The PDK used here is ASAP7 with modified .lib files: the timing, capacitance and power values were changed, while the .lef, .gds and wire RC files are unchanged. All results below are for the modified .lib, and differ from what the original PDK gives.

--- config.mk ---
export PLATFORM = asap7
export DESIGN_NAME = d_redu_arbiter
export DESIGN_NICKNAME = d
export VERILOG_FILES = /design/src/rtl/d_redu_arbiter.sv
export SDC_FILE = /design/constraint.sdc
export NUM_CORES = 1
export LEC_CHECK = 0
export ABC_AREA = 0
export BUFFER_PORTS_ARGS = -buffer_cell BUFx2_ASAP7_75t_R
export CAP_MARGIN = 20
export CORE_MARGIN = 2.5
export CORE_UTILIZATION = 40
export CORNER = WC
export CTS_CLUSTER_DIAMETER = 15
export DETAILED_ROUTE_END_ITERATION = 7
export PLACE_DENSITY = 0.8
export SLEW_MARGIN = 0
export SYNTH_ARGS = -nofsm -noshare
export SYNTH_HDL_FRONTEND = slang
export SYNTH_SLANG_ARGS = --single-unit
export WC_NLDM_LIB_FILES = /design/modified/asap7sc7p5t_AO_RVT_SS_nldm_211120.lib /design/modified/asap7sc7p5t_INVBUF_RVT_SS_nldm_220122.lib /design/modified/asap7sc7p5t_OA_RVT_SS_nldm_211120.lib /design/modified/asap7sc7p5t_SIMPLE_RVT_SS_nldm_211120.lib /design/modified/asap7sc7p5t_SEQ_RVT_SS_nldm_220123.lib
--- constraint.sdc ---
# times in ps, capacitances in fF
create_clock -name clk -period 780 [get_ports clk]
set_input_delay 156 -clock clk [delete_from_list [all_inputs] [get_ports clk]]
set_output_delay 156 -clock clk [all_outputs]
set_load 0.5 [all_outputs]
--- src/rtl/d_redu_arbiter.sv ---
// Round-robin arbiter and tag sequencer sharing one pipelined Dilithium reducer
// among NUM_REQ requesters; results return tagged with the owner id.
module d_redu_arbiter #(
  parameter int unsigned NUM_REQ = 4,
  parameter int unsigned RED_LAT = 2,
  parameter int unsigned Q       = 8380417,
  parameter int unsigned IDW     = 2
) (
  input  logic                  clk,
  input  logic                  rst_n,
  input  logic                  issue_en,
  input  logic [NUM_REQ-1:0]    req_valid,
  input  logic [48*NUM_REQ-1:0] req_data,
  output logic [NUM_REQ-1:0]    req_ready,
  output logic                  red_in_valid,
  output logic [47:0]           red_in_data,
  input  logic [22:0]           red_out_data,
  output logic                  res_valid,
  output logic [IDW-1:0]        res_id,
  output logic [22:0]           res_data,
  output logic                  busy,
  output logic                  range_err,
  output logic                  op_err,
  input  logic                  err_clr
);

  localparam int unsigned OPW  = 48;
  localparam int unsigned RESW = 23;
  localparam int unsigned CW   = IDW + 1;
  localparam logic [RESW-1:0] Q_VAL   = RESW'(Q);
  localparam logic [IDW-1:0]  LAST_ID = IDW'(NUM_REQ - 1);
  localparam logic [CW-1:0]   N_VAL   = CW'(NUM_REQ);

  logic [IDW-1:0]     r_rr_ptr;
  logic [RED_LAT-1:0] r_tag_vld;
  logic [IDW-1:0]     r_tag_id [RED_LAT];
  logic               r_res_valid;
  logic [IDW-1:0]     r_res_id;
  logic [RESW-1:0]    r_res_data;
  logic               r_busy;
  logic               r_range_err;
  logic               r_op_err;

  logic [CW-1:0]      w_cand;
  logic               w_found;
  logic [IDW-1:0]     w_winner;
  logic               w_grant;
  logic [OPW-1:0]     w_op;
  logic [IDW-1:0]     w_next_ptr;
  logic               w_range_set;
  logic               w_op_set;

  // Rotating priority search starting at r_rr_ptr, wrapping past NUM_REQ-1.
  always_comb begin
    w_cand   = '0;
    w_found  = 1'b0;
    w_winner = '0;
    for (int unsigned k = 0; k < NUM_REQ; k++) begin
      w_cand = {1'b0, r_rr_ptr} + CW'(k);
      if (w_cand >= N_VAL) begin
        w_cand = w_cand - N_VAL;
      end
      if (!w_found && req_valid[w_cand[IDW-1:0]]) begin
        w_found  = 1'b1;
        w_winner = w_cand[IDW-1:0];
      end
    end
  end

  assign w_grant = issue_en & w_found;

  // One-hot grant and operand mux for the winner.
  always_comb begin
    req_ready = '0;
    w_op      = '0;
    if (w_grant) begin
      req_ready[w_winner] = 1'b1;
    end
    for (int unsigned i = 0; i < NUM_REQ; i++) begin
      if (w_winner == IDW'(i)) begin
        w_op = req_data[i*OPW +: OPW];
      end
    end
  end

  assign red_in_valid = w_grant;
  assign red_in_data  = w_grant ? w_op : '0;

  assign w_next_ptr  = (w_winner == LAST_ID) ? '0 : w_winner + IDW'(1);
  assign w_range_set = r_tag_vld[RED_LAT-1] & (red_out_data >= Q_VAL);
  assign w_op_set    = w_grant & (|w_op[OPW-1:OPW-2]);

  // Pointer, tag pipeline, result capture and sticky flags; set beats clear.
  always_ff @(posedge clk or negedge rst_n) begin
    if (!rst_n) begin
      r_rr_ptr    <= '0;
      r_tag_vld   <= '0;
      for (int unsigned k = 0; k < RED_LAT; k++) begin
        r_tag_id[k] <= '0;
      end
      r_res_valid <= 1'b0;
      r_res_id    <= '0;
      r_res_data  <= '0;
      r_busy      <= 1'b0;
      r_range_err <= 1'b0;
      r_op_err    <= 1'b0;
    end else begin
      if (w_grant) begin
        r_rr_ptr <= w_next_ptr;
      end
      r_tag_vld[0] <= w_grant;
      r_tag_id[0]  <= w_winner;
      for (int unsigned k = 1; k < RED_LAT; k++) begin
        r_tag_vld[k] <= r_tag_vld[k-1];
        r_tag_id[k]  <= r_tag_id[k-1];
      end
      if (r_tag_vld[RED_LAT-1]) begin
        r_res_valid <= 1'b1;
        r_res_id    <= r_tag_id[RED_LAT-1];
        r_res_data  <= red_out_data;
      end else begin
        r_res_valid <= 1'b0;
      end
      // Next-state busy: a new grant or anything still in the tag pipe.
      r_busy      <= w_grant | (|r_tag_vld);
      r_range_err <= w_range_set | (r_range_err & ~err_clr);
      r_op_err    <= w_op_set | (r_op_err & ~err_clr);
    end
  end

  assign res_valid = r_res_valid;
  assign res_id    = r_res_id;
  assign res_data  = r_res_data;
  assign busy      = r_busy;
  assign range_err = r_range_err;
  assign op_err    = r_op_err;

endmodule

--- asap7_excerpts/config.mk ---
# Some lines of asap7/config.mk
# A value set with ?= is a default, which the design's own settings replace.
export DONT_USE_CELLS          = *x1p*_ASAP7* *xp*_ASAP7*
export DONT_USE_CELLS          += SDF* ICG*
export PLACE_DENSITY ?= 0.60
export MIN_ROUTING_LAYER       ?= M2
export MIN_CLK_ROUTING_LAYER   ?= M4
export MAX_ROUTING_LAYER       ?= M7
--- asap7_excerpts/tech.lef ---
# Some lines of asap7/lef/asap7_tech_1x_201209.lef
LAYER M1
  TYPE ROUTING ;
  DIRECTION VERTICAL ;
  PITCH 0.036 ;
  WIDTH 0.018 ;
END M1
LAYER M2
  TYPE ROUTING ;
  DIRECTION HORIZONTAL ;
  WIDTH 0.018 ;
  PITCH 0.045 0.036 ;
END M2
LAYER M3
  TYPE ROUTING ;
  DIRECTION VERTICAL ;
  PITCH 0.036 ;
  WIDTH 0.018 ;
END M3
LAYER M4
  TYPE ROUTING ;
  DIRECTION HORIZONTAL ;
  PITCH 0.048 ;
  WIDTH 0.024 ;
END M4
LAYER M5
  TYPE ROUTING ;
  DIRECTION VERTICAL ;
  PITCH 0.048 ;
  WIDTH 0.024 ;
END M5
LAYER M6
  TYPE ROUTING ;
  DIRECTION HORIZONTAL ;
  PITCH 0.064 ;
  WIDTH 0.032 ;
END M6
LAYER M7
  TYPE ROUTING ;
  DIRECTION VERTICAL ;
  PITCH 0.064 ;
  WIDTH 0.032 ;
  TYPE ROUTING ;
  DIRECTION VERTICAL ;
END M7
# Some lines of asap7/lef/asap7sc7p5t_28_R_1x_220121a.lef
SITE asap7sc7p5t
  CLASS CORE ;
  SIZE 0.054 BY 0.270 ;
END asap7sc7p5t
--- asap7_excerpts/setRC.tcl ---
# Some lines of asap7/setRC.tcl
# Resistance in kohm and capacitance in fF, per um of wire. Final timing uses extracted values instead.
set_layer_rc -layer M2 -resistance 4.62311E-02 -capacitance 1.84542E-01
set_layer_rc -layer M3 -resistance 3.63251E-02 -capacitance 1.53955E-01
set_layer_rc -layer M4 -resistance 2.03083E-02 -capacitance 1.89434E-01
set_layer_rc -layer M5 -resistance 1.93005E-02 -capacitance 1.71593E-01
set_layer_rc -layer M6 -resistance 1.18619E-02 -capacitance 1.76146E-01
set_layer_rc -layer M7 -resistance 1.25311E-02 -capacitance 1.47030E-01
set_wire_rc -signal -resistance 3.23151E-02 -capacitance 1.73323E-01
set_wire_rc -clock -resistance 5.13971E-02 -capacitance 1.44549E-01
--- asap7_excerpts/modified/cells.lib ---
/* modified .lib: these are not the original PDK's values */
/* Excerpt of the modified library that the flow read. It holds, for a selection of cell families,
   the type with the most total area after synthesis of run 1. Some cells of the worst setup path
   after layout of run 1 are included. Delay tables are given for some arcs of that path, cut to the
   rows and columns near its slews and loads. Of an arc's conditions, only those that set its delay
   on the path are kept. The other tables are samples, cut to their first index points. All files
   have the units and conditions of the first. Other cells, attributes and tables are omitted. */
/* /design/modified/asap7sc7p5t_AO_RVT_SS_nldm_211120.lib (modified) */
library (asap7sc7p5t_AO_RVT_SS_nldm_211120) {
  delay_model : table_lookup;
  capacitive_load_unit (1,ff);
  leakage_power_unit : "1pW";
  time_unit : "1ps";
  voltage_unit : "1V";
  nom_voltage : 0.63;
  lu_table_template (delay_template_7x7_x1) {
    variable_1 : input_net_transition;
    variable_2 : total_output_net_capacitance;
  }
  power_lut_template (power_template_7x7_x1) {
    variable_1 : input_transition_time;
    variable_2 : total_output_net_capacitance;
  }
  cell (AO21x1_ASAP7_75t_R) {
    area : 0.08748;
    leakage_power () {
      value : 2154.02;
    }
    pin (Y) {
      direction : output;
      function : "(A1 * A2) + (B)";
      internal_power () {
        related_pin : "B";
        when : "(!A1 * !A2)";
        rise_power (power_template_7x7_x1) {
          index_1 ("5, 10, 20");
          index_2 ("0.72, 1.44, 2.88");
          values ( \
            "0.132934, 0.137294, 0.140627", \
            "0.129083, 0.133612, 0.13726", \
            "0.122003, 0.126011, 0.130549" \
          );
        }
      }
    }
    pin (A1) {
      direction : input;
      capacitance : 0.45791;
    }
    pin (A2) {
      direction : input;
      capacitance : 0.470144;
    }
    pin (B) {
      direction : input;
      capacitance : 0.470935;
    }
  }
  cell (AO221x2_ASAP7_75t_R) {
    area : 0.16038;
    pin (Y) {
      direction : output;
      function : "(A1 * A2) + (B1 * B2) + (C)";
      timing () {
        related_pin : "C";
        timing_sense : positive_unate;
        timing_type : combinational;
        when : "(A1 * !A2 * B1 * !B2)";
        cell_fall (delay_template_7x7_x1) {
          index_1 ("10, 20");
          index_2 ("2.88, 5.76");
          values ( \
            "67.5586, 78.4844", \
            "69.9562, 80.9239" \
          );
        }
      }
    }
    pin (A1) {
      direction : input;
      capacitance : 0.388474;
    }
    pin (A2) {
      direction : input;
      capacitance : 0.360068;
    }
    pin (B1) {
      direction : input;
      capacitance : 0.430373;
    }
    pin (B2) {
      direction : input;
      capacitance : 0.401023;
    }
    pin (C) {
      direction : input;
      capacitance : 0.398553;
    }
  }
}
/* /design/modified/asap7sc7p5t_INVBUF_RVT_SS_nldm_220122.lib (modified) */
library (asap7sc7p5t_INVBUF_RVT_SS_nldm_211120) {
  lu_table_template (delay_template_7x7_x1) {
    variable_1 : input_net_transition;
    variable_2 : total_output_net_capacitance;
  }
  cell (BUFx12f_ASAP7_75t_R) {
    area : 0.26244;
    pin (Y) {
      direction : output;
      function : "A";
      timing () {
        related_pin : "A";
        timing_sense : positive_unate;
        timing_type : combinational;
        cell_fall (delay_template_7x7_x1) {
          index_1 ("40, 80");
          index_2 ("23.04, 46.08");
          values ( \
            "75.2086, 92.2485", \
            "92.5337, 109.888" \
          );
        }
      }
    }
    pin (A) {
      direction : input;
      capacitance : 1.89294;
    }
  }
  cell (BUFx2_ASAP7_75t_R) {
    area : 0.0729;
    leakage_power () {
      value : 2263.08;
    }
    pin (Y) {
      direction : output;
      function : "A";
    }
    pin (A) {
      direction : input;
      capacitance : 0.440655;
    }
  }
  cell (INVx1_ASAP7_75t_R) {
    area : 0.04374;
    leakage_power () {
      value : 862.733;
    }
    pin (Y) {
      direction : output;
      function : "!A";
      timing () {
        related_pin : "A";
        timing_sense : negative_unate;
        timing_type : combinational;
        cell_rise (delay_template_7x7_x1) {
          index_1 ("5, 10");
          index_2 ("0.72, 1.44");
          values ( \
            "16.1957, 23.836", \
            "19.08, 26.7729" \
          );
        }
      }
    }
    pin (A) {
      direction : input;
      capacitance : 0.572978;
    }
  }
}
/* /design/modified/asap7sc7p5t_OA_RVT_SS_nldm_211120.lib (modified) */
library (asap7sc7p5t_OA_RVT_SS_nldm_211120) {
  lu_table_template (delay_template_7x7_x1) {
    variable_1 : input_net_transition;
    variable_2 : total_output_net_capacitance;
  }
  cell (OA211x2_ASAP7_75t_R) {
    area : 0.11664;
    leakage_power () {
      value : 4085.39;
    }
    pin (Y) {
      direction : output;
      function : "(A1 * B * C) + (A2 * B * C)";
      timing () {
        related_pin : "B";
        timing_sense : positive_unate;
        timing_type : combinational;
        when : "(A1 * A2 * C)";
        cell_fall (delay_template_7x7_x1) {
          index_1 ("20, 40, 80");
          index_2 ("1.44, 2.88, 5.76");
          values ( \
            "62.7529, 69.5357, 80.1817", \
            "70.4095, 77.1877, 87.8852", \
            "86.9789, 93.578, 104.219" \
          );
        }
      }
    }
    pin (A1) {
      direction : input;
      capacitance : 0.588273;
    }
    pin (A2) {
      direction : input;
      capacitance : 0.625824;
    }
    pin (B) {
      direction : input;
      capacitance : 0.474425;
    }
    pin (C) {
      direction : input;
      capacitance : 0.487703;
    }
  }
}
/* /design/modified/asap7sc7p5t_SIMPLE_RVT_SS_nldm_211120.lib (modified) */
library (asap7sc7p5t_SIMPLE_RVT_SS_nldm_211120) {
  lu_table_template (delay_template_7x7_x1) {
    variable_1 : input_net_transition;
    variable_2 : total_output_net_capacitance;
  }
  power_lut_template (power_template_7x7_x1) {
    variable_1 : input_transition_time;
    variable_2 : total_output_net_capacitance;
  }
  cell (AND2x2_ASAP7_75t_R) {
    area : 0.08748;
    leakage_power () {
      value : 3636.12;
    }
    pin (Y) {
      direction : output;
      function : "(A * B)";
      timing () {
        related_pin : "A";
        timing_sense : positive_unate;
        timing_type : combinational;
        cell_fall (delay_template_7x7_x1) {
          index_1 ("20, 40, 80");
          index_2 ("1.44, 2.88");
          values ( \
            "30.366, 34.4999", \
            "36.8109, 40.9293", \
            "47.363, 51.6857" \
          );
        }
      }
      internal_power () {
        related_pin : "B";
        rise_power (power_template_7x7_x1) {
          index_1 ("5, 10");
          index_2 ("1.44, 2.88, 5.76");
          values ( \
            "0.213826, 0.223143, 0.231417", \
            "0.211211, 0.21991, 0.228411" \
          );
        }
      }
    }
    pin (A) {
      direction : input;
      capacitance : 0.563845;
    }
    pin (B) {
      direction : input;
      capacitance : 0.617889;
    }
  }
  cell (NAND2x1_ASAP7_75t_R) {
    area : 0.08748;
    leakage_power () {
      value : 1815.42;
    }
    pin (Y) {
      direction : output;
      function : "(!A) + (!B)";
      timing () {
        related_pin : "A";
        timing_sense : negative_unate;
        timing_type : combinational;
        cell_rise (delay_template_7x7_x1) {
          index_1 ("5, 10, 20");
          index_2 ("0.72, 1.44");
          values ( \
            "20.6818, 27.2397", \
            "22.9535, 29.5678", \
            "27.8414, 34.4155" \
          );
        }
      }
    }
    pin (A) {
      direction : input;
      capacitance : 0.952646;
    }
    pin (B) {
      direction : input;
      capacitance : 0.952177;
    }
  }
  cell (NOR2x1_ASAP7_75t_R) {
    area : 0.08748;
    leakage_power () {
      value : 2137;
    }
    pin (Y) {
      direction : output;
      function : "(!A * !B)";
      timing () {
        related_pin : "A";
        timing_sense : negative_unate;
        timing_type : combinational;
        cell_rise (delay_template_7x7_x1) {
          index_1 ("5, 10");
          index_2 ("0.72, 1.44");
          values ( \
            "14.5025, 19.3386", \
            "16.1999, 21.0719" \
          );
        }
      }
    }
    pin (A) {
      direction : input;
      capacitance : 1.02482;
    }
    pin (B) {
      direction : input;
      capacitance : 1.04166;
    }
  }
  cell (OR3x1_ASAP7_75t_R) {
    area : 0.08748;
    leakage_power () {
      value : 1213.76;
    }
    pin (Y) {
      direction : output;
      function : "(A) + (B) + (C)";
      timing () {
        related_pin : "A";
        timing_sense : positive_unate;
        timing_type : combinational;
        cell_fall (delay_template_7x7_x1) {
          index_1 ("40, 80, 160");
          index_2 ("0.72, 1.44");
          values ( \
            "54.6228, 60.7724", \
            "65.1698, 71.8378", \
            "79.8312, 86.4676" \
          );
        }
      }
    }
    pin (A) {
      direction : input;
      capacitance : 0.58213;
    }
    pin (B) {
      direction : input;
      capacitance : 0.541557;
    }
    pin (C) {
      direction : input;
      capacitance : 0.542109;
    }
  }
  cell (TIEHIx1_ASAP7_75t_R) {
    area : 0.04374;
    leakage_power () {
      value : 1.99748;
    }
    pin (H) {
      direction : output;
      function : "1";
    }
  }
}
/* /design/modified/asap7sc7p5t_SEQ_RVT_SS_nldm_220123.lib (modified) */
library (asap7sc7p5t_SEQ_RVT_SS_nldm_220123) {
  lu_table_template (delay_template_7x7) {
    variable_1 : input_net_transition;
    variable_2 : total_output_net_capacitance;
  }
  power_lut_template (passive_power_template_7x1) {
    variable_1 : input_transition_time;
  }
  cell (DFFASRHQNx1_ASAP7_75t_R) {
    area : 0.37908;
    leakage_power () {
      value : 3764.13;
    }
    pin (QN) {
      direction : output;
      function : "IQN";
      timing () {
        related_pin : "CLK";
        timing_sense : non_unate;
        timing_type : rising_edge;
        cell_fall (delay_template_7x7) {
          index_1 ("40, 80");
          index_2 ("1.44, 2.88, 5.76");
          values ( \
            "166.478, 189.646, 223.111", \
            "184.493, 207.662, 241.162" \
          );
        }
      }
    }
    pin (CLK) {
      direction : input;
      capacitance : 0.47304;
      internal_power () {
        when : "(!D * !RESETN * !SETN * !QN)";
        rise_power (passive_power_template_7x1) {
          index_1 ("5, 10");
          values ( \
            "0.286562, 0.28444" \
          );
        }
      }
    }
    pin (D) {
      direction : input;
      capacitance : 0.575314;
    }
    pin (RESETN) {
      direction : input;
      capacitance : 0.767387;
    }
    pin (SETN) {
      direction : input;
      capacitance : 1.11879;
    }
    ff (IQN,IQNN) {
      clear : "!SETN";
      clocked_on : "CLK";
      next_state : "!D";
      preset : "!RESETN";
    }
  }
}
The following results are with the modified .lib, not the original.
# == After elaboration in Yosys (flattened, before gate mapping) ==
# Cells that the tools add are included.
# totals
register_bits,37
# classes
n_addsub,8
n_lt_le_gt_ge,11
eq_ne,3
mux,30
bitwise_logic,9
n_reduce_logical,10
# ops
cell,count
$mux W48,5
$ge A23 B23 Y1 const B,1
$mux W2,9
$lt A2 B3 Y1 const B,5
$mux W1,10
$ge A3 B3 Y1 const B,3
$bmux W1 S2,4
$sub A2 B1 Y2 const B,4
$add A2 B2 Y3 const B,2
$and A1 B1 Y1,5
$eq A2 B2 Y1 const B,2
$logic_and A1 B1 Y1,4
$mux W4,1
$reduce_or A2 Y1,2
$add A2 B1 Y3 const B,1
$ge A2 B3 Y1 const B,1
$logic_not A1 Y1,3
$or A1 B1 Y1,3
$add A2 B1 Y2 const B,1
$demux W1 S2,1
$eq A2 B1 Y1 const B,1
$ge A2 B1 Y1 const B,1
$logic_not A2 Y1,1
$not A1 Y1,1

# == Depth between registers and ports, before layout ==
# Gate-level depths: netlist of run 1.
# logic_depth
ltp_word,22
depth_mapped,10
mapped_depth_nobuf,7

# == Least setup slack after synthesis of run 1 ==
# OpenSTA, ideal clock, no wires.
# synth_timing
path_kind,reg2out
startpoint,register r_rr_ptr[1]
endpoint,output port red_in_data[16]
t_arrival_ps,641.3
required_ps,624.0
path_slack_ps,-17.3
path_stages_with_launch,10
n_path_buf,3
cell_sequence,DFFASRHQNx1 -> BUFx4f -> AND3x1 -> AO221x1 -> OR3x2 -> BUFx6f -> BUFx3 -> AND2x2 -> OR3x1 -> OA211x2
# synth_via
elab_chain_len,20
# synth_rtl
element,line_no,source
from (decl),34,logic [IDW-1:0] r_rr_ptr;
from (signal assigned),109,r_rr_ptr <= w_next_ptr;
branches (longest 19 deep; another with $add A2 B1 Y3),-,
$mux W48 *,87,assign red_in_data = w_grant ? w_op : '0;
to (decl),16,"output logic [47:0] red_in_data,"
# Every way passes the cells marked *. The select of a mux whose other input is x is not followed.

# == Worst setup path after layout of run 1 ==
# layout_timing
startpoint,register r_rr_ptr[1]
endpoint,output port red_in_data[27]
# Same word-level chain as after synthesis.

# == Cells and area after synthesis of run 1, for the excerpt's cell types ==
# synth_cell_usage
cell_type,count,total_area_um2
DFFASRHQNx1,37,14.026
AND2x2,150,13.122
AO21x1,74,6.474
OA211x2,51,5.949
OR3x1,45,3.937
BUFx2,37,2.697
INVx1,40,1.750
NAND2x1,3,0.262
NOR2x1,1,0.087
TIEHIx1,1,0.044
other types (16),59,6.124
total,498,54.471

# == Cell delays on the worst setup path of the routed design of run 1 ==
# Loads are pin plus wire capacitance. Wire resistance can move a delay away from a plain table lookup.
# layout_launch
path_kind,reg2out
launch_clock_arrival_ps,135.1
# layout_arcs
cell_type,arc,edge_in_out,wire_delay_in_ps,in_slew_ps,fanout,load_cap_fF,arc_delay_ps,t_out_ps
DFFASRHQNx1,CLK -> QN,rise -> fall,0.0,50.1,4,3.33,199.2,334.3
BUFx3,A -> Y,fall -> fall,0.5,106.5,3,2.05,89.3,424.1
AND2x2,A -> Y,fall -> fall,0.2,31.0,1,0.81,32.1,456.4
OA21x2,A2 -> Y,fall -> fall,0.1,10.8,1,0.44,37.1,493.5
AO221x2,C -> Y,fall -> fall,0.0,14.0,3,5.64,78.8,572.4
BUFx12f,A -> Y,fall -> fall,0.1,49.2,38,28.54,75.2,647.8
OR3x1,A -> Y,fall -> fall,19.0,84.9,1,0.77,66.5,733.2
OA211x2,B -> Y,fall -> fall,0.1,23.5,1,0.60,60.2,793.5
BUFx3,A -> Y,fall -> fall,0.0,21.9,1,1.17,49.9,843.5
# layout_path_end
t_arrival_ps,843.6
required_ps,624.0
path_slack_ps,-219.6

The following results are with the modified .lib, not the original.
==> results.txt, run 1 <==
Post-synth top cells = AND2x2, AO21x1, OA211x2, OR3x1, INVx1
GRT Total Usage = 0.100
root buffer cell = BUFx4
simple-gate area share of the yosys netlist = 0.359
final period utilization = 1.28
critical path peak fanout = 38
sw frac = 0.256
Yosys Warn Count = 1
Fmax achieved = 1000 MHz
final clock skew = 6.03 ps
Pleak = 1450 nW
DIE HEIGHT = 16.7 µm
number of max-cap violations = 0
failing checks = negative setup slack
initial core utilization = 0.414
CTS Buffer Depth = 2
post-synthesis cell count = 498
combinational share of power = 0.725
drt total wl = 2.40 mm
core footprint = 132 µm²
Sw Pwr = 0.0901 mW
sequential share of power = 0.173
M3 WL post-DR = 922 µm
final-report hold violation count = 0
DRT Pass-1 Iters = 4
CP endpoint kind = output pin
Slew Viols, Final = 0
post-route setup TNS = -10438 ps
Int Pwr = 0.261 mW
PnR worst setup slack = -220 ps
FF+latch count, synth = 37
Netlist cell types = 26
wire length on M4 = 618 µm
top-area cell type share of the netlist area = 0.257
worst min-delay path class = input pin to asynchronous set/reset pin
via count = 6070
via/cell ratio = 6.57
Total Power = 0.352 mW
measured slew at the worst slew-check pin = 240 ps
power per cell area = 4100 nW/µm²
I/O Pins = 305
antenna cells = 0
CP Data Required Time = 624 ps
largest family of logic cells by synthesized area = simple AND/OR/NAND/NOR gates
Final ANT Viol Nets = 0
die area = 278 µm²
RSZ-0062 raised after global routing = yes
count of port buffers added during placement = 304
GPL Wtd Cong = 0.654
Max IR drop VDD = 1.36 mV
H-tree Lvls = 2
Netlist Area Pre-Place = 54.5 µm²
compound-gate portion of the synthesized area = 0.274
Synth area leader = DFFASRHQNx1
clock share of power = 0.102
top cells by area, synth = DFFASRHQNx1, AND2x2, AO21x1
Tmin final = 1000 ps
M2 Wirelength = 587 µm
final non-filler cell total = 924
Std-Cell Rows = 42
grt total ovfl = 0
DP HPWL = 2.11 mm
CTS buffer count = 5
vias in the first global route = 6196
xor and xnor area share after synthesis = 0
wire per inst = 2.60 µm
Worst-path clk slew = 53 ps
Slew Limit Headroom = 0.251
adder-cell share of the synthesized area = 0
first-pass GRT wire length = 3.48 mm
Nets = 1063
Seq/Total Area, Yosys = 0.257
CTS tree = done
asr flop ratio synth = 1.00
status = finished, violations left
CP Launch Type = flip-flop
critical path data arrival time = 844 ps
die boundary width = 16.7 µm
DP Worst Slack = -97.4 ps
fraction of layout cells with a size suffix above 1 = 0.682
most numerous cell in the Yosys netlist = AND2x2
Post-synth top flop = DFFASRHQNx1
Layout fillers = 686
Skew-Pair Late Insertion Delay = 135 ps
DP Cell Count = 912
Util after Layout = 0.653
Final Setup Violations = 52
Detailed Route Iter0 Violations = 164
area grow syn2layout = 57.9%
mean post-synth cell area = 0.109 µm²
pin count of the biggest net entering global routing = 40
# DRC = 0
critical path class = flip-flop to output pin
Clock Sinks = 37
[kinds of logic (layout without fill, tap and decap cells)]
kind of cell / after synthesis / in the layout
AND/OR/NAND/NOR: 221 / 221
AO/OA/AOI/OAI: 145 / 145
buffers and inverters: 94 / 400
flip-flops: 37 / 37
other: 1 / 37
[final timing paths]
kind / from / to / slack (ps) / cells past startpoint
max reg2reg: r_rr_ptr[1]$_DFFE_PN0P_ / op_err$_DFF_PN0_ / 95 / 8
min: rst_n / res_data[20]$_DFFE_PN0P_ / 38 / 2
min reg2reg: r_tag_id[3]$_DFF_PN0_ / r_tag_id[1]$_DFF_PN0_ / 121 / 1
min in group clk: red_out_data[3] / res_data[3]$_DFFE_PN0P_ / 41 / 2
max in group asynchronous: rst_n / res_data[4]$_DFFE_PN0P_ / 528 / 3
max: r_rr_ptr[1]$_DFFE_PN0P_ / red_in_data[27] / -220 / 8
[power by group through the flow]
| stage | logic [mW] | clock network (mW) | registers [mW] |
|---|---|---|---|
| 2_1_floorplan | 0.154 | 0 | 0.0620 |
| 3_3_place_gp | 0.220 | 0 | 0.0626 |
| 3_5_place_dp | 0.223 | 0 | 0.0627 |
| 4_1_cts | 0.252 | 0.0365 | 0.0611 |
| 5_1_grt | 0.265 | 0.0378 | 0.0614 |
| 6_report | 0.255 | 0.0360 | 0.0611 |
[flip-flops by register name, indices dropped and copies added, names as in the netlist]
| name | count |
|---|---|
| busy | 1 |
| res_valid | 1 |
| op_err | 1 |
| res_id | 2 |
| r_tag_vld | 2 |
| r_tag_id | 4 |
| r_rr_ptr | 2 |
| res_data | 23 |
| range_err | 1 |
[area by class of cell]
cell class                 instances  area (µm²)  share of cell area
tie                               37        1.62              0.0188
multi-input combinational        366        34.5               0.401
sequential                        37        14.0               0.163
timing repair buffer             349        30.6               0.356
inverter                          44        2.13              0.0247
tap                               84        2.45              0.0285
clock buffer                       7       0.758             0.00881
[cells in the final DEF (no fill, tap or decap), types with 5 or more instances in the layout]
cell,count
DFFASRHQNx1,37
AO22x1,5
BUFx6f,53
OA21x2,6
AO32x1,5
AO21x1,74
OA211x2,51
TIEHIx1,37
OR3x1,45
BUFx3,25
BUFx12f,5
OR4x1,5
INVx1,38
AND3x1,10
BUFx2,266
AND2x2,150
BUFx4,6
AND4x1,5
[stage by stage]
stage	instance area, µm²	hold WS (ps)
after floorplan	56.3	110
after global placement	81.3	120
after detailed placement	81.3	123
after CTS	85.5	36.4
after global routing	86.0	32.7
final	86.0	38.3
[routing by layer]
metal	up-vias	GRT usage	part of all wire
M2	3022	0.142	0.24
M3	555	0.168	0.38
M5	0	0.0681	0.11
M4	157	0.130	0.26
M7	-	0	0
M6	0	0	0
M1	2336	-	-
[repair_timing]
item                       in CTS  in global routing
setup buffers                   3                  1
pin swaps                       3                  2
gates cloned                    0                  0
resized for setup              86                  8
hold buffers                    1                  0
setup endpoints to repair      52                 52
hold endpoints to repair       14                  0
[critical path: stages, from the launching register on]
cell and delay [ps]:
DFFASRHQNx1 199, BUFx3 89, AND2x2 32, OA21x2 37, AO221x2 79, BUFx12f 75
OR3x1 67, OA211x2 60, BUFx3 50
No activity file was read; power rests on OpenSTA's default activity.
==> inputs of run 2 (changes only) <==
- CORE_ASPECT_RATIO: default -> 1.75
- SKIP_CTS_REPAIR_TIMING: default -> 1
The following results are with the modified .lib, not the original.
==> run 2 against run 1 <==
- the run still ends with negative setup slack unresolved
- clock skew grew 2.5 ps
- sequential share of layout area grew 0.061 points
- sequential power about the same
- combinational power is 4% lower
- worst setup slack got worse by 18 ps
- die area increased by 1.7%
- clock power up 8.3%
- flip-flop and latch count unchanged
- critical path depth stayed put
- cell count up 3.7%
- design area decreased by 0.37%
- maximum frequency down 1.8%
- largest power group unchanged
==> results.txt, run 2 (same netlist as run 1, synthesis figures left out) <==
status = finished, violations left
failing checks = negative setup slack
Detailed Route Iter0 Violations = 178 (+8.5%)
commonest non-fill, non-tap cells in the layout = BUFx2, AND2x2, AO21x1
CP Launch Type = flip-flop
first-pass GRT wire length = 3.37 mm (-3.4%)
final-report hold violation count = 0 (unchanged)
final clock skew = 8.49 ps (+2.45 ps)
CP Data Required Time = 624 ps (about the same)
DP HPWL = 2.11 mm (about the same)
Layout fillers = 763 (+11%)
final period utilization = 1.31 (+0.0235)
clock share of power = 0.113 (+0.011)
antenna cells = 0 (unchanged)
DP Worst Slack = -91.8 ps (+5.60 ps)
I/O Pins = 305 (unchanged)
Tmin final = 1018 ps (+18.4 ps)
critical path data arrival time = 862 ps (+18 ps)
root buffer cell = BUFx4
Slew Limit Headroom = 0.251 (+0.000453)
drt total wl = 2.39 mm (-0.58%)
CP endpoint kind = output pin
pin count of the biggest net entering global routing = 57 (+43%)
DRT Pass-1 Iters = 4 (unchanged)
Skew-Pair Late Insertion Delay = 139 ps (+4 ps)
CTS Buffer Depth = 2 (unchanged)
RSZ-0062 raised after global routing = yes
sw frac = 0.266 (+0.0103)
max reg flops = 23 (unchanged)
CTS tree = done
Clock Sinks = 37 (unchanged)
Worst-path clk slew = 56 ps (+3 ps)
# DRC = 0 (unchanged)
grt total ovfl = 0 (unchanged)
die area = 282 µm² (+1.7%)
critical path peak fanout = 23 (-39%)
Slew Viols, Final = 0 (unchanged)
via count = 6026 (-0.72%)
GRT Total Usage = 0.0956 (-0.00488)
Util after Layout = 0.648 (-0.00545)
Final Setup Violations = 52 (unchanged)
GPL Wtd Cong = 0.678 (+3.6%)
worst min-delay path class = input pin to asynchronous set/reset pin
M2 Wirelength = 609 µm (+3.7%)
via/cell ratio = 6.29 (-4.2%)
critical path class = flip-flop to output pin
initial core utilization = 0.412 (-0.00192)
Worst Hold Margin = 6.88 ps (-31.4 ps)
M3 WL post-DR = 932 µm (+1.1%)
Pleak = 1390 nW (-4.3%)
Final ANT Viol Nets = 0 (unchanged)
power per cell area = 4030 nW/µm² (-1.6%)
H-tree Lvls = 2 (unchanged)
fraction of layout cells with a size suffix above 1 = 0.688 (+0.00580)
combinational share of power = 0.710 (-0.015)
die boundary width = 13.8 µm (-17%)
vias in the first global route = 6037 (-2.6%)
Max IR drop VDD = 1.33 mV (-1.9%)
Fmax achieved = 982 MHz (-1.8%)
sequential share of power = 0.177 (+0.004)
PnR worst setup slack = -238 ps (-18.4 ps)
Std-Cell Rows = 56 (+33%)
core footprint = 132 µm² (+0.47%)
Sw Pwr = 0.0919 mW (+2.0%)
wire per inst = 2.49 µm (-4.1%)
CTS buffer count = 5 (unchanged)
wire length on M4 = 554 µm (-10%)
area grow syn2layout = 57.4%
count of port buffers added during placement = 304 (unchanged)
Nets = 1068 (+0.47%)
DIE HEIGHT = 20.4 µm (+23%)
most common cell after layout, fill and taps aside = BUFx2
measured slew at the worst slew-check pin = 240 ps (-0.145 ps)
number of max-cap violations = 0 (unchanged)
Int Pwr = 0.252 mW (-3.3%)
-- run 2: final timing paths --
check                                      endpoint                     from  cells after the start  slack (ps)
max in group asynchronous   res_data[8]$_DFFE_PN0P_                    rst_n                      2         566
setup / recovery                    red_in_data[20]  r_rr_ptr[1]$_DFFE_PN0P_                      8        -238
hold reg to reg               r_tag_id[1]$_DFF_PN0_    r_tag_id[3]$_DFF_PN0_                      1         122
hold / removal             res_data[14]$_DFFE_PN0P_                    rst_n                      1           7
setup reg to reg                   op_err$_DFF_PN0_  r_rr_ptr[1]$_DFFE_PN0P_                      9          22
min in group clk           res_data[21]$_DFFE_PN0P_         red_out_data[21]                      2          39
-- run 2: per-stage QoR --
stage          area, µm²  power [mW]  setup TNS, ps  std cells
3_3_place_gp        82.3       0.284          -3600        943
5_1_grt             85.7       0.357         -12804        958
4_1_cts             83.2       0.325         -11603        951
6_report            85.7       0.346         -11400        958
3_5_place_dp        82.3       0.287          -3696        943
2_1_floorplan       56.3       0.216          -61.0        534
-- run 2: cell type report --
class	instances	area [µm²]	share of cell area
Multi-Input combinational cell	366	34.6	0.403
Timing Repair Buffer	351	28.9	0.337
Sequential cell	37	14.0	0.164
Tap cell	112	3.27	0.0381
Inverter	44	2.16	0.0252
Tie cell	37	1.62	0.0189
Clock buffer	7	0.802	0.00936
Timing Repair inverter	3	0.321	0.00374
Clock inverter	1	0.0729	0.000850
-- run 2: per-layer routing --
| metal | part of all wire | global-route usage | vias up |
|---|---|---|---|
| M7 | 0 | 0 | - |
| M6 | 0 | 0 | 0 |
| M5 | 0.12 | 0.0716 | 0 |
| M4 | 0.23 | 0.113 | 148 |
| M3 | 0.39 | 0.160 | 536 |
| M2 | 0.25 | 0.139 | 2995 |
| M1 | - | - | 2347 |
-- run 2: worst max-delay path, stage by stage, from the launching register on --
cell and delay [ps]:
DFFASRHQNx1 204, BUFx3 91, AND2x2 32, OA21x2 38, AO221x2 83, BUFx6f 89
OR3x1 62, OA211x2 60, BUFx2 55
-- run 2: power groups by stage --
| stage | logic, mW | clock network [mW] | registers, mW |
|---|---|---|---|
| after CTS | 0.225 | 0.0396 | 0.0611 |
| after detailed placement | 0.224 | 0 | 0.0626 |
| after global placement | 0.222 | 0 | 0.0623 |
| after floorplan | 0.154 | 0 | 0.0620 |
| after global routing | 0.254 | 0.0409 | 0.0614 |
| final | 0.245 | 0.0390 | 0.0610 |
==> inputs of run 3 (changes only) <==
==> constraint.sdc (replaced) <==
# times in ps, capacitances in fF
create_clock -name clk -period 780 [get_ports clk]
set_input_delay 78 -clock clk [delete_from_list [all_inputs] [get_ports clk]]
set_output_delay 78 -clock clk [all_outputs]
set_load 0.5 [all_outputs]
The following results are with the modified .lib, not the original.
==> run 3 against run 2 <==
- the run still ends with negative setup slack unresolved
- clock power shrank 12%
- combinational power down 2%
- first-iteration DRC count fell by 11%
- non-clock buffer count is 6 higher
- largest power group unchanged
==> results.txt, run 3 (same netlist as run 1, synthesis figures left out) <==
CP endpoint kind = output pin
fraction of layout cells with a size suffix above 1 = 0.684 (-0.00361)
M3 Track Usage GR = 0.153 (-0.00767)
core footprint = 132 µm² (unchanged)
initial core utilization = 0.412 (unchanged)
vias in the first global route = 5968 (-1.1%)
area grow syn2layout = 57.3% (about the same)
Fmax achieved = 1050 MHz (+7.0%)
DP Worst Slack = -9.17 ps (+82.6 ps)
DRT Pass-1 Iters = 4 (unchanged)
CP Launch Type = flip-flop
root buffer cell = BUFx4
grt peak-use layer = M3
hold worst-path end = res_data[20]$_DFFE_PN0P_
die area = 282 µm² (unchanged)
wire per inst = 2.50 µm (+0.11%)
Slew Viols, Final = 0 (unchanged)
via count = 6201 (+2.9%)
kind of cell adding the most delay to the critical path = simple AND/OR/NAND/NOR gates
first-pass GRT wire length = 3.32 mm (-1.3%)
Final ANT Viol Nets = 0 (unchanged)
antenna cells = 0 (unchanged)
flop2flop setup slack = 76 ps (+54 ps)
final period utilization = 1.22 (-0.0859)
Util after Layout = 0.648 (about the same)
DIE HEIGHT = 20.4 µm (unchanged)
I/O Pins = 305 (unchanged)
Min-Delay Path Depth = 3
Final Setup Violations = 52 (unchanged)
number of max-cap violations = 0 (unchanged)
placed inst area = 79.9 µm² (-3.0%)
Nets = 1071 (+0.28%)
Detailed Route Iter0 Violations = 158 (-11%)
M4 usage = 0.108 (-0.00443)
Skew-Pair Late Insertion Delay = 140 ps (about the same)
Max IR drop VDD = 1.41 mV (+6.0%)
slowest stage delay, CP = 216 ps (+11 ps)
max reg flops = 23 (unchanged)
pin count of the biggest net entering global routing = 38 (-33%)
DP HPWL = 2.03 mm (-3.7%)
CTS Buffer Depth = 2 (unchanged)
multi-input logic area = 34.5 µm² (-0.17%)
Worst Hold Margin = 5.93 ps (-0.951 ps)
failing checks = negative setup slack
measured slew at the worst slew-check pin = 242 ps (+1.88 ps)
Layout fillers = 673 (-12%)
critical path class = flip-flop to output pin
Clock Sinks = 37 (unchanged)
Worst-path clk slew = 59 ps (+3 ps)
final non-filler cell total = 961 (+0.31%)
slowest cell on the critical path = DFFASRHQNx1
Total Power = 0.336 mW (-2.8%)
commonest non-fill, non-tap cells in the layout = BUFx2, AND2x2, AO21x1
post-route setup TNS = -7675 ps (+3725 ps)
drt total wl = 2.40 mm (+0.42%)
H-tree Lvls = 2 (unchanged)
Finished Cell Area = 85.7 µm² (about the same)
status = finished, violations left
Slew Limit Headroom = 0.245 (-0.00587)
GPL Wtd Cong = 0.616 (-9.0%)
Worst Path Buf+Inv = 2 (-1)
CTS tree = done
FF-to-FF path depth = 8 (-1)
final-report hold violation count = 0 (unchanged)
hold_sp = red_out_data[20]
RR Endpoint = op_err$_DFF_PN0_
CTS buffer count = 5 (unchanged)
PnR worst setup slack = -171 ps (+67.0 ps)
DP Cell Count = 919 (-2.5%)
most common cell after layout, fill and taps aside = BUFx2
worst min-delay path class = input pin to flip-flop
M2 Track Usage GR = 0.140 (+0.000699)
CP Cell Sequence = AND3x1 -> AO221x1 -> OR3x2 -> BUFx6f -> AND2x2 -> OR3x1 -> OA211x2 -> BUFx2
# DRC = 0 (unchanged)
Std-Cell Rows = 56 (unchanged)
die boundary width = 13.8 µm (unchanged)
Tmin final = 951 ps (-67.0 ps)
GRT Total Usage = 0.0937 (-0.00193)
power per cell area = 3920 nW/µm² (-2.7%)
R2R Path Start = r_rr_ptr[1]$_DFFE_PN0P_
critical path data arrival time = 873 ps (+11 ps)
grt total ovfl = 0 (unchanged)
count of port buffers added during placement = 304 (unchanged)
via/cell ratio = 6.45 (+2.6%)
Pleak = 1390 nW (-0.23%)
Reg area = 14.0 µm² (unchanged)
RSZ-0062 raised after global routing = yes
final clock skew = 8.88 ps (+0.390 ps)
CP Data Required Time = 702 ps (+78 ps)
critical path peak fanout = 37 (+61%)
[run 3: changes by cell type in the layout (fill, tap and decap cells not counted), sizes merged]
cell	previous run	this run
BUF	358	363
INV	48	46
[run 3: how the worst max path moves through the flow]
stage | from | to | slack, ps | depth (start not counted)
floorplan | r_rr_ptr[1]$_DFFE_PN0P_ | red_in_data[16] | 61 | 9
global placement | r_rr_ptr[1]$_DFFE_PN0P_ | red_in_data[30] | 11 | 9
detailed placement | r_rr_ptr[1]$_DFFE_PN0P_ | red_in_data[30] | -9 | 9
CTS | r_rr_ptr[1]$_DFFE_PN0P_ | red_in_data[30] | -186 | 9
global route | r_rr_ptr[1]$_DFFE_PN0P_ | red_in_data[13] | -191 | 9
finish | r_rr_ptr[1]$_DFFE_PN0P_ | red_in_data[45] | -171 | 8
[run 3: final cells by class]
type / instances / share of cell area
multi-input combinational: 366 / 0.403
timing repair buffer: 357 / 0.343
sequential: 37 / 0.164
inverter: 44 / 0.0247
clock buffer: 6 / 0.00715
tie: 37 / 0.0189
tap: 112 / 0.0381
clock inverter: 2 / 0.00170
[run 3: where the power goes]
group / internal (mW) / total, mW / switching [mW]
combinational: 0.166 / 0.240 / 0.0733
clock: 0.0195 / 0.0345 / 0.0150
sequential: 0.0583 / 0.0612 / 0.00280
total: 0.243 / 0.336 / 0.0911
[run 3: metal layers]
layer / routed length [µm] / vias up
M7: 0 / -
M4: 524 / 164
M1: - / 2353
M6: 0 / 0
M3: 925 / 595
M2: 642 / 3087
M5: 307 / 2
[run 3: tightest hold or removal path, delay by kind of cell]
| family | cells | cell delay, ps |
|---|---|---|
| buffers and inverters | 2 | 88 |
| AOI/OAI and AO/OA | 1 | 34 |
